### src/rtl/uart_alu_pkg.sv
// Shared types and constants for the uart_alu response path.
// UART_RESP_CHECKSUM_EN adds a trailing XOR checksum byte to each response packet.
package uart_alu_pkg;

    typedef enum logic [1:0] {
        ST_IDLE,
        ST_HDR,
        ST_DATA,
        ST_CSUM
    } pkt_state_e;

    typedef enum logic [1:0] {
        SER_IDLE,
        SER_START,
        SER_DATA,
        SER_STOP
    } ser_state_e;

    localparam int          HDR_LEN   = 4;
    localparam logic [7:0]  RSVD_BYTE = 8'h00;

    // Total packet bytes, header included; the length field carries this value.
    function automatic int pkt_len(input int resultwidth);
`ifdef UART_RESP_CHECKSUM_EN
        return HDR_LEN + resultwidth / 8 + 1;
`else
        return HDR_LEN + resultwidth / 8;
`endif
    endfunction

endpackage

### src/rtl/uart_tx_byte.sv
// 8N1 UART byte serializer: start bit, data LSB first, stop bit.
// A byte offered during the final stop-bit cycle starts the next frame with no idle gap.
module uart_tx_byte
    import uart_alu_pkg::*;
#(
    parameter int datawidth_p    = 8,
    parameter int clks_per_bit_p = 868
) (
    input  logic                   clk_i,
    input  logic                   rst_i,
    input  logic                   byte_valid_i,
    input  logic [datawidth_p-1:0] byte_i,
    output logic                   byte_ready_o,
    output logic                   done_o,
    output logic                   tx_o
);

    localparam int CNTW = (clks_per_bit_p > 1) ? $clog2(clks_per_bit_p) : 1;
    localparam int IDXW = (datawidth_p > 1) ? $clog2(datawidth_p) : 1;

    ser_state_e             state_q;
    logic [CNTW-1:0]        cnt_q;
    logic [IDXW-1:0]        idx_q;
    logic [datawidth_p-1:0] shreg_q;
    logic                   tx_q;

    logic bit_end;
    logic load;

    assign bit_end      = (cnt_q == CNTW'(clks_per_bit_p - 1));
    assign done_o       = (state_q == SER_STOP) && bit_end;
    assign byte_ready_o = (state_q == SER_IDLE) || done_o;
    assign load         = byte_valid_i && byte_ready_o;
    assign tx_o         = tx_q;

    always_ff @(posedge clk_i) begin
        if (rst_i) begin
            state_q <= SER_IDLE;
            cnt_q   <= '0;
            idx_q   <= '0;
            shreg_q <= '0;
            tx_q    <= 1'b1;
        end else if (load) begin
            state_q <= SER_START;
            cnt_q   <= '0;
            idx_q   <= '0;
            shreg_q <= byte_i;
            tx_q    <= 1'b0;
        end else begin
            if (state_q != SER_IDLE) begin
                cnt_q <= bit_end ? '0 : cnt_q + 1'b1;
            end
            if (bit_end) begin
                case (state_q)
                    SER_START: begin
                        state_q <= SER_DATA;
                        tx_q    <= shreg_q[0];
                        shreg_q <= shreg_q >> 1;
                    end
                    SER_DATA: begin
                        if (idx_q == IDXW'(datawidth_p - 1)) begin
                            state_q <= SER_STOP;
                            tx_q    <= 1'b1;
                        end else begin
                            idx_q   <= idx_q + 1'b1;
                            tx_q    <= shreg_q[0];
                            shreg_q <= shreg_q >> 1;
                        end
                    end
                    SER_STOP: begin
                        state_q <= SER_IDLE;
                        tx_q    <= 1'b1;
                    end
                    default: ;
                endcase
            end
        end
    end

endmodule

### src/rtl/uart_resp_tx.sv
// Response packetizer: opcode, reserved, length LSB/MSB, result bytes LSB first, out over 8N1 UART.
// UART_RESP_CHECKSUM_EN appends the XOR of all preceding bytes and counts it in the length.
module uart_resp_tx
    import uart_alu_pkg::*;
#(
    parameter int datawidth_p    = 8,
    parameter int clks_per_bit_p = 868,
    parameter int resultwidth_p  = 32
) (
    input  logic                     clk_i,
    input  logic                     rst_i,
    input  logic                     res_valid_i,
    output logic                     res_ready_o,
    input  logic [7:0]               res_opcode_i,
    input  logic [resultwidth_p-1:0] res_data_i,
    output logic                     tx_o,
    output logic                     busy_o
);

    localparam int NB   = resultwidth_p / 8;
    localparam int LEN  = pkt_len(resultwidth_p);
    localparam int IDXW = $clog2(LEN + 1);

    pkt_state_e               state_q;
    logic [IDXW-1:0]          idx_q;
    logic [7:0]               opcode_q;
    logic [resultwidth_p-1:0] data_q;
    logic                     ready_q;
    logic                     busy_q;

    logic [7:0] pkt_bytes [LEN];
    logic [7:0] cur_byte;
    logic [7:0] ser_byte;
    logic       ser_valid;
    logic       ser_ready;
    logic       ser_done;
    logic       load;

    assign pkt_bytes[0] = opcode_q;
    assign pkt_bytes[1] = RSVD_BYTE;
    assign pkt_bytes[2] = 8'(LEN);
    assign pkt_bytes[3] = 8'(LEN >> 8);

    generate
        for (genvar gi = 0; gi < NB; gi++) begin : g_data_bytes
            assign pkt_bytes[HDR_LEN + gi] = data_q[8*gi +: 8];
        end
    endgenerate

`ifdef UART_RESP_CHECKSUM_EN
    logic [7:0] csum_q;
    assign pkt_bytes[LEN-1] = csum_q;
`endif

    always_comb begin
        cur_byte = '0;
        for (int i = 0; i < LEN; i++) begin
            if (idx_q == IDXW'(i)) begin
                cur_byte = pkt_bytes[i];
            end
        end
    end

    // Byte 0 comes straight from the inputs so the start bit follows the transfer edge.
    assign ser_byte  = (state_q == ST_IDLE) ? res_opcode_i : cur_byte;
    assign ser_valid = (state_q == ST_IDLE) ? (res_valid_i && ready_q)
                                            : (idx_q < IDXW'(LEN));
    assign load      = ser_valid && ser_ready;

    uart_tx_byte #(
        .datawidth_p    (datawidth_p),
        .clks_per_bit_p (clks_per_bit_p)
    ) u_tx_byte (
        .clk_i        (clk_i),
        .rst_i        (rst_i),
        .byte_valid_i (ser_valid),
        .byte_i       (ser_byte),
        .byte_ready_o (ser_ready),
        .done_o       (ser_done),
        .tx_o         (tx_o)
    );

    always_ff @(posedge clk_i) begin
        if (rst_i) begin
            state_q  <= ST_IDLE;
            idx_q    <= '0;
            opcode_q <= '0;
            data_q   <= '0;
            ready_q  <= 1'b0;
            busy_q   <= 1'b0;
`ifdef UART_RESP_CHECKSUM_EN
            csum_q   <= '0;
`endif
        end else if (state_q == ST_IDLE) begin
            if (load) begin
                state_q  <= ST_HDR;
                idx_q    <= IDXW'(1);
                opcode_q <= res_opcode_i;
                data_q   <= res_data_i;
                ready_q  <= 1'b0;
                busy_q   <= 1'b1;
`ifdef UART_RESP_CHECKSUM_EN
                csum_q   <= res_opcode_i;
`endif
            end else begin
                ready_q <= 1'b1;
                busy_q  <= 1'b0;
            end
        end else if (load) begin
            // State names the class of byte now on the wire.
            idx_q <= idx_q + 1'b1;
            if (idx_q < IDXW'(HDR_LEN)) begin
                state_q <= ST_HDR;
            end else if (idx_q < IDXW'(HDR_LEN + NB)) begin
                state_q <= ST_DATA;
            end else begin
                state_q <= ST_CSUM;
            end
`ifdef UART_RESP_CHECKSUM_EN
            csum_q <= csum_q ^ cur_byte;
`endif
        end else if (ser_done) begin
            state_q <= ST_IDLE;
            idx_q   <= '0;
            ready_q <= 1'b1;
            busy_q  <= 1'b0;
        end
    end

    assign res_ready_o = ready_q;
    assign busy_o      = busy_q;

endmodule

### config.mk
export PLATFORM = ihp-sg13g2
export DESIGN_NAME = uart_resp_tx
export DESIGN_NICKNAME = d
export VERILOG_FILES = /design/src/rtl/uart_alu_pkg.sv /design/src/rtl/uart_tx_byte.sv /design/src/rtl/uart_resp_tx.sv
export SDC_FILE = /design/constraint.sdc
export NUM_CORES = 1
export LEC_CHECK = 0
export BUFFER_PORTS_ARGS = -buffer_cell sg13g2_buf_4
export CELL_PAD_IN_SITES_DETAIL_PLACEMENT = 1
export CELL_PAD_IN_SITES_GLOBAL_PLACEMENT = 1
export CORE_MARGIN = 20
export CORE_UTILIZATION = 40
export DETAILED_ROUTE_END_ITERATION = 6
export PLACE_DENSITY = 0.72
export SETUP_SLACK_MARGIN = 0.5
export SYNTH_ARGS = -nofsm -noshare
export SYNTH_HDL_FRONTEND = slang
export SYNTH_HIERARCHICAL = 1
export SYNTH_SLANG_ARGS = --single-unit
### constraint.sdc
create_clock -name clk_i -period 4.49 [get_ports clk_i]
set_input_delay 0.6735 -clock clk_i [delete_from_list [all_inputs] [get_ports clk_i]]
set_output_delay 0.6735 -clock clk_i [all_outputs]
set_load 0.05 [all_outputs]
# [Yosys cells after proc, flatten, opt, wreduce, memory -nomap -nowiden]
# Cells that the tools add are included.
[totals] out_inout_bits=3 in_bits=43 wordCells=99 regBits=72
[op_classes] reduce_logical=23 eq_ne=17 order_cmp=2 bitwise=1 add_sub_neg=3 mux=41
[ops] op="8-bit two-way mux" n=12
[ops] op="4-bit by 3-bit equality test with 1-bit output (second input constant)" n=4
[ops] op="4-bit two-way mux" n=4
[ops] op="8-bit one-hot mux with 2 select lines" n=1
[ops] op="1-bit two-way mux" n=15
[ops] op="2-bit two-way mux" n=6
[ops] op="3-bit AND reduction" n=4
[ops] op="10-bit by 1-bit adder with 10-bit output (second input constant)" n=1
[ops] op="10-bit equality test (second input constant)" n=1
[ops] op="10-bit two-way mux" n=1
[ops] op="4-bit by 2-bit equality test with 1-bit output (second input constant)" n=2
[ops] op="2-bit AND reduction" n=4
[ops] op="2-bit nonzero test" n=4
[ops] op="2-bit one-hot mux with 3 select lines" n=1
[ops] op="3-bit nonzero test" n=2
[ops] op="4-bit by 1-bit adder with 4-bit output (second input constant)" n=1
[ops] op="2-bit equality test (second input constant)" n=2
[ops] op="4-bit by 1-bit equality test with 1-bit output (second input constant)" n=1
[ops] op="2-bit zero test" n=2
[ops] op="4-bit zero test" n=1
[ops] op="4-bit by 3-bit less-than comparator with 1-bit output (second input constant)" n=1
[ops] op="4-bit less-than comparator (second input constant)" n=1
[ops] op="2-bit by 1-bit != test with 1-bit output (second input constant)" n=2
[ops] op="4-bit nonzero test" n=1
[ops] op="11 further kinds" n=13

# [Depth between registers and ports, before layout]
# Gate-level depths: netlist (run 1).
[logic_depth] depth_word=11 ltp_mapped=11 mapped_depth_nobuf=8

# [Modules after synthesis]
# Netlist (run 1), hierarchy kept.
[by_module_without_submodules] mod="uart_resp_tx" cells_each=305 seq_area_each_um2=2351.5 n_inst=1 area_each_um2=4936.5
[by_module_without_submodules] mod="uart_tx_byte" cells_each=144 seq_area_each_um2=1175.7 n_inst=1 area_each_um2=2353.3

# [Worst setup path after synthesis (run 1)]
# OpenSTA, ideal clock, no wires.
[synth_path] path_type="input port to flip-flop" start="input res_valid_i" end="register u_tx_byte.shreg_q[5]" t_arrival_ns=1.512 setup_slack_ns=2.840 n_path_buf=2 setup_time_ns=0.138 cell_stages=9 t_required_ns=4.352 cell_sequence="nand3_1 -> nand2_1 -> nand3_1 -> or3_1 -> o21ai_1 -> buf_4 -> buf_8 -> a21oi_1 -> a221oi_1"
[synth_between] elab_chain_len=5
[synth_rtl] item="start, declared" line="uart_resp_tx.sv:12" rtl="input logic res_valid_i,"
[synth_rtl] item="1-bit logical AND *" line="uart_resp_tx.sv:66" rtl="assign ser_valid = (state_q == ST_IDLE) ? (res_valid_i && ready_q)"
[synth_rtl] item="1-bit two-way mux *" line="uart_resp_tx.sv:66"
[synth_rtl] item="via ser_valid" line="uart_resp_tx.sv:34" rtl="logic ser_valid;"
[synth_rtl] item="1-bit logical AND *" line="uart_tx_byte.sv:33" rtl="assign load = byte_valid_i && byte_ready_o;"
[synth_rtl] item="3-bit != test (no source line), or another cell as far along"
[synth_rtl] item="3-bit AND reduction (no source line)"
[synth_rtl] item="end signal, assigned" line="uart_tx_byte.sv:47" rtl="shreg_q <= byte_i;"
[synth_rtl] item="end signal, assigned" line="uart_tx_byte.sv:58" rtl="shreg_q <= shreg_q >> 1;"
[synth_rtl] item="end signal, assigned" line="uart_tx_byte.sv:67" rtl="shreg_q <= shreg_q >> 1;"
[synth_rtl] item="end, declared" line="uart_tx_byte.sv:24" rtl="logic [datawidth_p-1:0] shreg_q;"
# The timed path passes the listed nets; every way through them passes the cells marked *.
# A chain may end at the register's enable or synchronous reset.

# [Worst setup path after layout (run 1)]
[layout_path] start="register u_tx_byte.cnt_q[5]" end="register data_q[5]"
[layout_between] elab_chain_len=5
[layout_rtl] item="start, declared" line="uart_tx_byte.sv:22" rtl="logic [CNTW-1:0] cnt_q;"
[layout_rtl] item="start signal, assigned" line="uart_tx_byte.sv:51" rtl="cnt_q <= bit_end ? '0 : cnt_q + 1'b1;"
[layout_rtl] item="10-bit equality test" line="uart_tx_byte.sv:30" rtl="assign bit_end = (cnt_q == CNTW'(clks_per_bit_p - 1));"
[layout_rtl] item="1-bit logical AND" line="uart_tx_byte.sv:31" rtl="assign done_o = (state_q == SER_STOP) && bit_end;"
[layout_rtl] item="1-bit logical OR" line="uart_tx_byte.sv:32" rtl="assign byte_ready_o = (state_q == SER_IDLE) || done_o;"
[layout_rtl] item="via ser_ready" line="uart_resp_tx.sv:35" rtl="logic ser_ready;"
[layout_rtl] item="1-bit logical AND" line="uart_resp_tx.sv:68" rtl="assign load = ser_valid && ser_ready;"
[layout_rtl] item="2-bit AND reduction (no source line)"
[layout_rtl] item="end signal, assigned" line="uart_resp_tx.sv:99" rtl="data_q <= res_data_i;"
[layout_rtl] item="end, declared" line="uart_resp_tx.sv:27" rtl="logic [resultwidth_p-1:0] data_q;"
# The timed path passes the listed nets, and every way through them passes these cells.

==> results of run 1 <==
routing by layer:
metal | routed length (µm) | part of all wire, % | GRT usage [%] | vias to the layer above
Metal2 | 8370 | 59 | 17.8 | 1501
Metal4 | 126 | 0.89 | 0 | 0
Metal5 | 0 | 0 | 0 | -
Metal3 | 5630 | 40 | 9.21 | 25
Metal1 | - | - | - | 1797
tightest hold or removal path, cell delays in order, from the launching register on:
cell and delay [ns]:
dfrbpq_1 0.18, nand2_1 0.03, a21oi_1 0.05
cells in the final DEF, fill, tap and decap left out, drive strengths merged, types with 5 or more instances in the layout:
cell type,instances
tiehi,72
nor2b,7
dfrbpq,72
nand3,16
nor2,24
nor3,10
buf,96
mux2,8
a221oi,13
o21ai,12
or2,8
nand2,102
inv,30
a21oi,67
nand2b,12
xnor2,5
a22oi,13
xor2,5
cells by family (layout without fill, tap and decap cells):
group	count (synthesis)	count (layout)
compound gates	108	108
xor+xnor	10	10
buf+inv	51	126
flops	72	72
mux	8	8
other cells	2	72
simple gates	198	198
power by group through the flow:
stage / clock, µW / sequential (µW) / combinational [µW]
floorplan: 0 / 969 / 173
global placement: 0 / 968 / 218
detailed placement: 0 / 969 / 224
CTS: 465 / 960 / 225
global route: 489 / 963 / 251
finish: 451 / 959 / 224
registers in the layout, indices dropped and copies added, names as in the netlist, 2 cells and up:
name	cells
state_q	2
u_tx_byte/state_q	2
u_tx_byte/cnt_q	10
idx_q	4
u_tx_byte/idx_q	3
u_tx_byte/shreg_q	8
data_q	32
opcode_q	8
per-stage QoR:
step	utilization, %	cells
floorplan	-	519
global placement	46.3	569
detailed placement	46.3	569
CTS	48.7	594
global route	48.7	594
finish	48.7	594
layout make-up:
| class | count | area (µm²) |
|---|---|---|
| flip-flops and latches | 72 | 3530 |
| repair buffers | 79 | 900 |
| fillers | 1252 | 9120 |
| inverters | 22 | 120 |
| multi-input cells | 324 | 3160 |
| tie cells | 72 | 523 |
| clock inverters | 8 | 43.5 |
| clock buffers | 17 | 392 |
worst min-delay path by stage:
stage	start	to	slack, ns	cells after the start
finish	data_q[20]$_SDFFE_PP0P_	data_q[20]$_SDFFE_PP0P_	0.30	2
global route	data_q[20]$_SDFFE_PP0P_	data_q[20]$_SDFFE_PP0P_	0.32	2
CTS	data_q[29]$_SDFFE_PP0P_	data_q[29]$_SDFFE_PP0P_	0.30	2
detailed placement	data_q[29]$_SDFFE_PP0P_	data_q[29]$_SDFFE_PP0P_	0.29	2
global placement	data_q[27]$_SDFFE_PP0P_	data_q[27]$_SDFFE_PP0P_	0.29	2
floorplan	data_q[19]$_SDFFE_PP0P_	data_q[19]$_SDFFE_PP0P_	0.28	2
==> results.ini, run 1 <==
[timing]
fin_worst_skew_ns=0.00253
fanout_violations=1
fmax_ghz=0.444
holdWs_ns=0.296
final-setup-viol-count=0
finalMaxSlewViolations=0
worst_pin_slew_ns=0.363
slew_headroom_pct=85.5
layout_setup_ws_ns=2.24
rsz0062_at_grt=false
timing.final.crit_period_ns=2.25
final_hold_viol_count=0
fin_setup_tns_ns=0
finalCritPeriodShare_pct=50.2

[worst_setup_path]
cpPeakStageDelay_ns=0.34
path_buf_inv=2
crit_start=u_tx_byte/cnt_q[5]$_SDFFE_PP0P_
cp_top_family=simple AND/OR/NAND/NOR gates
regToRegStartpoint=u_tx_byte/cnt_q[5]$_SDFFE_PP0P_
crit_chain=nand4_1 > or4_1 > o21ai_1 > and4_1 > buf_1 > buf_1 > nand2_2 > a21oi_1
crit_fanout=8
crit_path_end=data_q[5]$_SDFFE_PP0P_
start_kind=register
reg2reg_slack_ns=2.24
cpMostUsedCell=buf_1
r2r-end=data_q[5]$_SDFFE_PP0P_
cp_num_cells=8
critical_path_class=register to register
cp_data_arrival_time_ns=2.46
required_ns=4.69
crit_path_end_kind=register
critPathSlowestCell=or4_1
ff2ff_path_depth=8

[clocking]
cts_tree=built
cts_buffer_depth=2
clock_latency_ns=0.34
cts_made_buffers=17
ctsHoldBuffers=0
root_buffer=buf_4
cts.sinks=72
clk_pin_slew_ns=0.03
htreeDepth=4
cts_setup_buffers=0
cts_resized=0

[die]
ios=46
coreArea_um2=17800
num_tap_cells=0
start_util_pct=41.0
die_area_um2=30600
die_height_um=175
fp-row-count=35
die_x_um=175

[routing]
via_per_inst=5.59
drtAntennaViolNets=0
drc=0
firstDrtPassIters=4
vias=3323
drtIter0Drc=128
drt_wl_total_mm=14.1
wl_per_cell_um=23.8

[pwr]
p_comb_share_pct=13.7
p_int_uw=1300
leakage_uw=0.550
power.share.sequential_pct=58.7
cellPowerDensity_nw_per_um2=189
peakVddDrop_v=0.00200
clockPowerShare_pct=27.6
switching_share_pct=20.5
p_sw_uw=334
power_uw=1630

[layout]
design_area_um2=8660
n_antenna_cell=0
layout-drive-gt1-share_pct=17.7
area_growth_pct=18.8
fin_nets=631

[synthesis]
ys_seq_area_share_pct=48.4
synthCells=449
yosys_register_bits=72
synth_simple_gate_area_share_pct=24.4
synth_comb_area_leader=simple AND/OR/NAND/NOR gates
yosys-top-cells-area=dfrbpq_1 (48%), a21oi_1 (8.3%), nand2_1 (6.4%)
synth-xor-area-share_pct=1.99
syn_area_per_cell_um2=16.2
synthMuxAreaShare_pct=1.99
synth_most_common_cell=dfrbpq_1
synth_compound_area_share_pct=14.9
synth_top_area_cell=dfrbpq_1
synth_top_area_share_pct=48.4
synth_ff_type=dfrbpq_1
synth.distinct_cells=36
syn_area_um2=7290
ys_warn_count=4
synth_common_cells=dfrbpq_1 (72), a21oi_1 (67), nand2_1 (64)

[global_route]
antenna_found_initial=0
grtUsageTotal_pct=6.48
grt_pass1_wl_mm=22.7
grt_overflow_total=0
grt_pass1_vias=3561
grt_max_degree=17

[placement]
place_ws_ns=2.26
port_buffers=45
hpwl_mm=11.4
place_area_um2=8230
gp_congestion=0.497

[run_status]
outcome=finished with violations
violations=fanout limit

[min_path]
min_path_type=register to register

[job]
cap_viol_max_count=0

Power figures use the tool's default switching activity.
==> run 2: changes to the inputs <==
--- a/config.mk
+++ b/config.mk
@@ -11,7 +11,7 @@
 export CORE_MARGIN = 20
 export CORE_UTILIZATION = 40
 export DETAILED_ROUTE_END_ITERATION = 6
-export PLACE_DENSITY = 0.72
+export PLACE_DENSITY = 0.75
 export SETUP_SLACK_MARGIN = 0.5
 export SYNTH_ARGS = -nofsm -noshare
 export SYNTH_HDL_FRONTEND = slang
==> constraint.sdc (replaced) <==
create_clock -name clk_i -period 1.9 [get_ports clk_i]
set_input_delay 0.285 -clock clk_i [delete_from_list [all_inputs] [get_ports clk_i]]
set_output_delay 0.285 -clock clk_i [all_outputs]
set_load 0.05 [all_outputs]
==> results.ini, run 2 (synthesized netlist as in run 1, its figures left out) <==
[timing]
final-setup-viol-count=0  ; unchanged
fin_setup_tns_ns=0  ; unchanged
worst_pin_slew_ns=0.297  ; was 0.363 ns
fanout_violations=1  ; unchanged
finalCritPeriodShare_pct=81.2  ; was 50.2%
final_hold_viol_count=0  ; unchanged
finalMaxSlewViolations=0  ; unchanged
holdWs_ns=0.103  ; was 0.296 ns
timing.final.crit_period_ns=1.54  ; was 2.25 ns
fin_worst_skew_ns=0.00399  ; was 0.00253 ns
rsz0062_at_grt=true  ; was false
slew_headroom_pct=88.2  ; was 85.5%
fmax_ghz=0.649  ; was 0.444 GHz

[pwr]
clockPowerShare_pct=27.1  ; was 27.6%
p_comb_share_pct=18.8  ; was 13.7%
switching_share_pct=22.1  ; was 20.5%
power.share.sequential_pct=54.1  ; was 58.7%
leakage_uw=0.489  ; was 0.550 µW
power_uw=4220  ; was 1630 µW
peakVddDrop_v=0.00466  ; was 0.00200 V
cellPowerDensity_nw_per_um2=427  ; was 189 nW/µm²
p_sw_uw=932  ; was 334 µW
p_int_uw=3290  ; was 1300 µW

[worst_setup_path]
crit_chain=nand4_1 > or4_1 > o21ai_1 > and4_1 > buf_1 > buf_8 > nand2_2 > a21oi_1  ; was nand4_1 > or4_1 > o21ai_1 > and4_1 > buf_1 > buf_1 > nand2_2 > a21oi_1
start_kind=register  ; unchanged
critical_path_class=register to register  ; unchanged
cpPeakStageDelay_ns=0.25  ; was 0.34 ns
critPathSlowestCell=or4_1  ; unchanged
cp_data_arrival_time_ns=1.75  ; was 2.46 ns
crit_fanout=8  ; unchanged
crit_path_end_kind=register  ; unchanged
required_ns=2.10  ; was 4.69 ns

[placement]
gp_congestion=0.500  ; was 0.497
post-place-cells=575  ; was 569
hpwl_mm=11.4  ; about the same
port_buffers=45  ; unchanged

[clocking]
cts.sinks=72  ; unchanged
htreeDepth=4  ; unchanged
cts_made_buffers=17  ; unchanged
cts_tree=built  ; unchanged
ctsHoldBuffers=0  ; unchanged
root_buffer=buf_4  ; unchanged
clk_pin_slew_ns=0.03  ; about the same
clock_latency_ns=0.34  ; about the same
cts_buffer_depth=2  ; unchanged

[routing]
drt_wl_total_mm=16.1  ; was 14.1 mm
wl_per_cell_um=24.9  ; was 23.8 µm
firstDrtPassIters=4  ; unchanged
vias=3644  ; was 3323
via_per_inst=5.62  ; was 5.59
drc=0  ; unchanged
routedLengthmetal2_mm=9.75  ; was 8.37 mm
wl_metal4_um=332  ; was 126 µm
dr_wl_metal3_mm=6.02  ; was 5.63 mm
drtAntennaViolNets=0  ; unchanged
drtIter0Drc=167  ; was 128

[die]
start_util_pct=41.0  ; unchanged
die_height_um=175  ; unchanged
coreArea_um2=17800  ; unchanged
die_x_um=175  ; unchanged
die_area_um2=30600  ; unchanged
fp-row-count=35  ; unchanged
ios=46  ; unchanged
num_tap_cells=0  ; unchanged

[min_path]
min_path_type=primary input to register  ; was register to register

[layout]
largest_register_ffs=32  ; unchanged
layout_commonest_cell=tiehi
largestRegisters=data_q x32, u_tx_byte/cnt_q x10  ; unchanged
layout_common_cells=tiehi (72), dfrbpq_1 (64), nand2_2 (63)  ; was dfrbpq_1 (72), tiehi (72), a21oi_1 (67)
final_util_pct=55.6  ; was 48.7%
fin_cells=648  ; was 594
fin_nets=678  ; was 631
n_antenna_cell=0  ; unchanged
layout-drive-gt1-share_pct=33.8  ; was 17.7%
top_register=data_q  ; unchanged
area_growth_pct=35.7  ; was 18.8%

[run_status]
violations=fanout limit  ; unchanged
outcome=finished with violations  ; unchanged

[global_route]
grt_max_degree=17  ; unchanged
antenna_found_initial=0  ; unchanged
grtUsageTotal_pct=6.86  ; was 6.48%
grt_pass1_vias=3753  ; was 3561
grt_pass1_wl_mm=24.0  ; was 22.7 mm
grt_overflow_total=0  ; unchanged

[job]
cap_viol_max_count=0  ; unchanged

[run 2: cell types whose count changed in the layout (fill, tap and decap cells not counted), sizes merged]
cell and delta:
buf +54
[run 2: final timing paths]
path / start / to / slack, ns / depth (start not counted)
worst max-delay path: u_tx_byte/cnt_q[6]$_SDFFE_PP0P_ / opcode_q[7]$_SDFFE_PP0P_ / 0.36 / 8
worst min-delay path: res_data_i[11] / data_q[11]$_SDFFE_PP0P_ / 0.10 / 3
worst max register to register: u_tx_byte/cnt_q[6]$_SDFFE_PP0P_ / opcode_q[7]$_SDFFE_PP0P_ / 0.36 / 8
worst min register to register: data_q[6]$_SDFFE_PP0P_ / data_q[6]$_SDFFE_PP0P_ / 0.30 / 2
[run 2: what timing repair did]
action / in CTS / in global routing
gates resized for setup: 68 / 69
setup buffers: 25 / 16
setup endpoints to repair: 63 / 64
pin swaps: 33 / 42
[run 2: critical path: cells and delay by family (launching register included)]
| kind | cells | cell delay [ns] |
|---|---|---|
| compound gates | 2 | 0.29 |
| buf+inv | 2 | 0.22 |
| flops | 1 | 0.19 |
| simple gates | 4 | 0.70 |
[run 2: cell type report]
| cell class | instances | area [µm²] |
|---|---|---|
| Clock inverter | 8 | 43.5 |
| Inverter | 22 | 120 |
| Multi-Input combinational cell | 324 | 3520 |
| Tie cell | 72 | 523 |
| Sequential cell | 72 | 3540 |
| Clock buffer | 24 | 443 |
| Fill cell | 1212 | 7890 |
| Timing Repair Buffer | 126 | 1700 |
[run 2: per-layer routing]
| metal | vias up | track usage, % | part of all wire [%] |
|---|---|---|---|
| Metal4 | 0 | 0 | 2.1 |
| Metal5 | - | 0 | 0 |
| Metal1 | 1904 | - | - |
| Metal3 | 68 | 9.61 | 37 |
| Metal2 | 1672 | 19.0 | 61 |
[run 2: power groups by stage]
stage | Sequential [µW] | Combinational [µW] | Clock (µW)
after floorplan | 2290 | 424 | 0
after global placement | 2290 | 525 | 0
after detailed placement | 2300 | 543 | 0
after CTS | 2270 | 664 | 1180
after global routing | 2290 | 857 | 1240
final | 2280 | 791 | 1150
[run 2: stage by stage]
stage / area (µm²) / setup slack (ns)
after global placement: 8300 / 0.262
after CTS: 9370 / 0.430
after global routing: 9890 / 0.295
final: 9890 / 0.358
after floorplan: 7840 / 0.450
after detailed placement: 8300 / 0.175
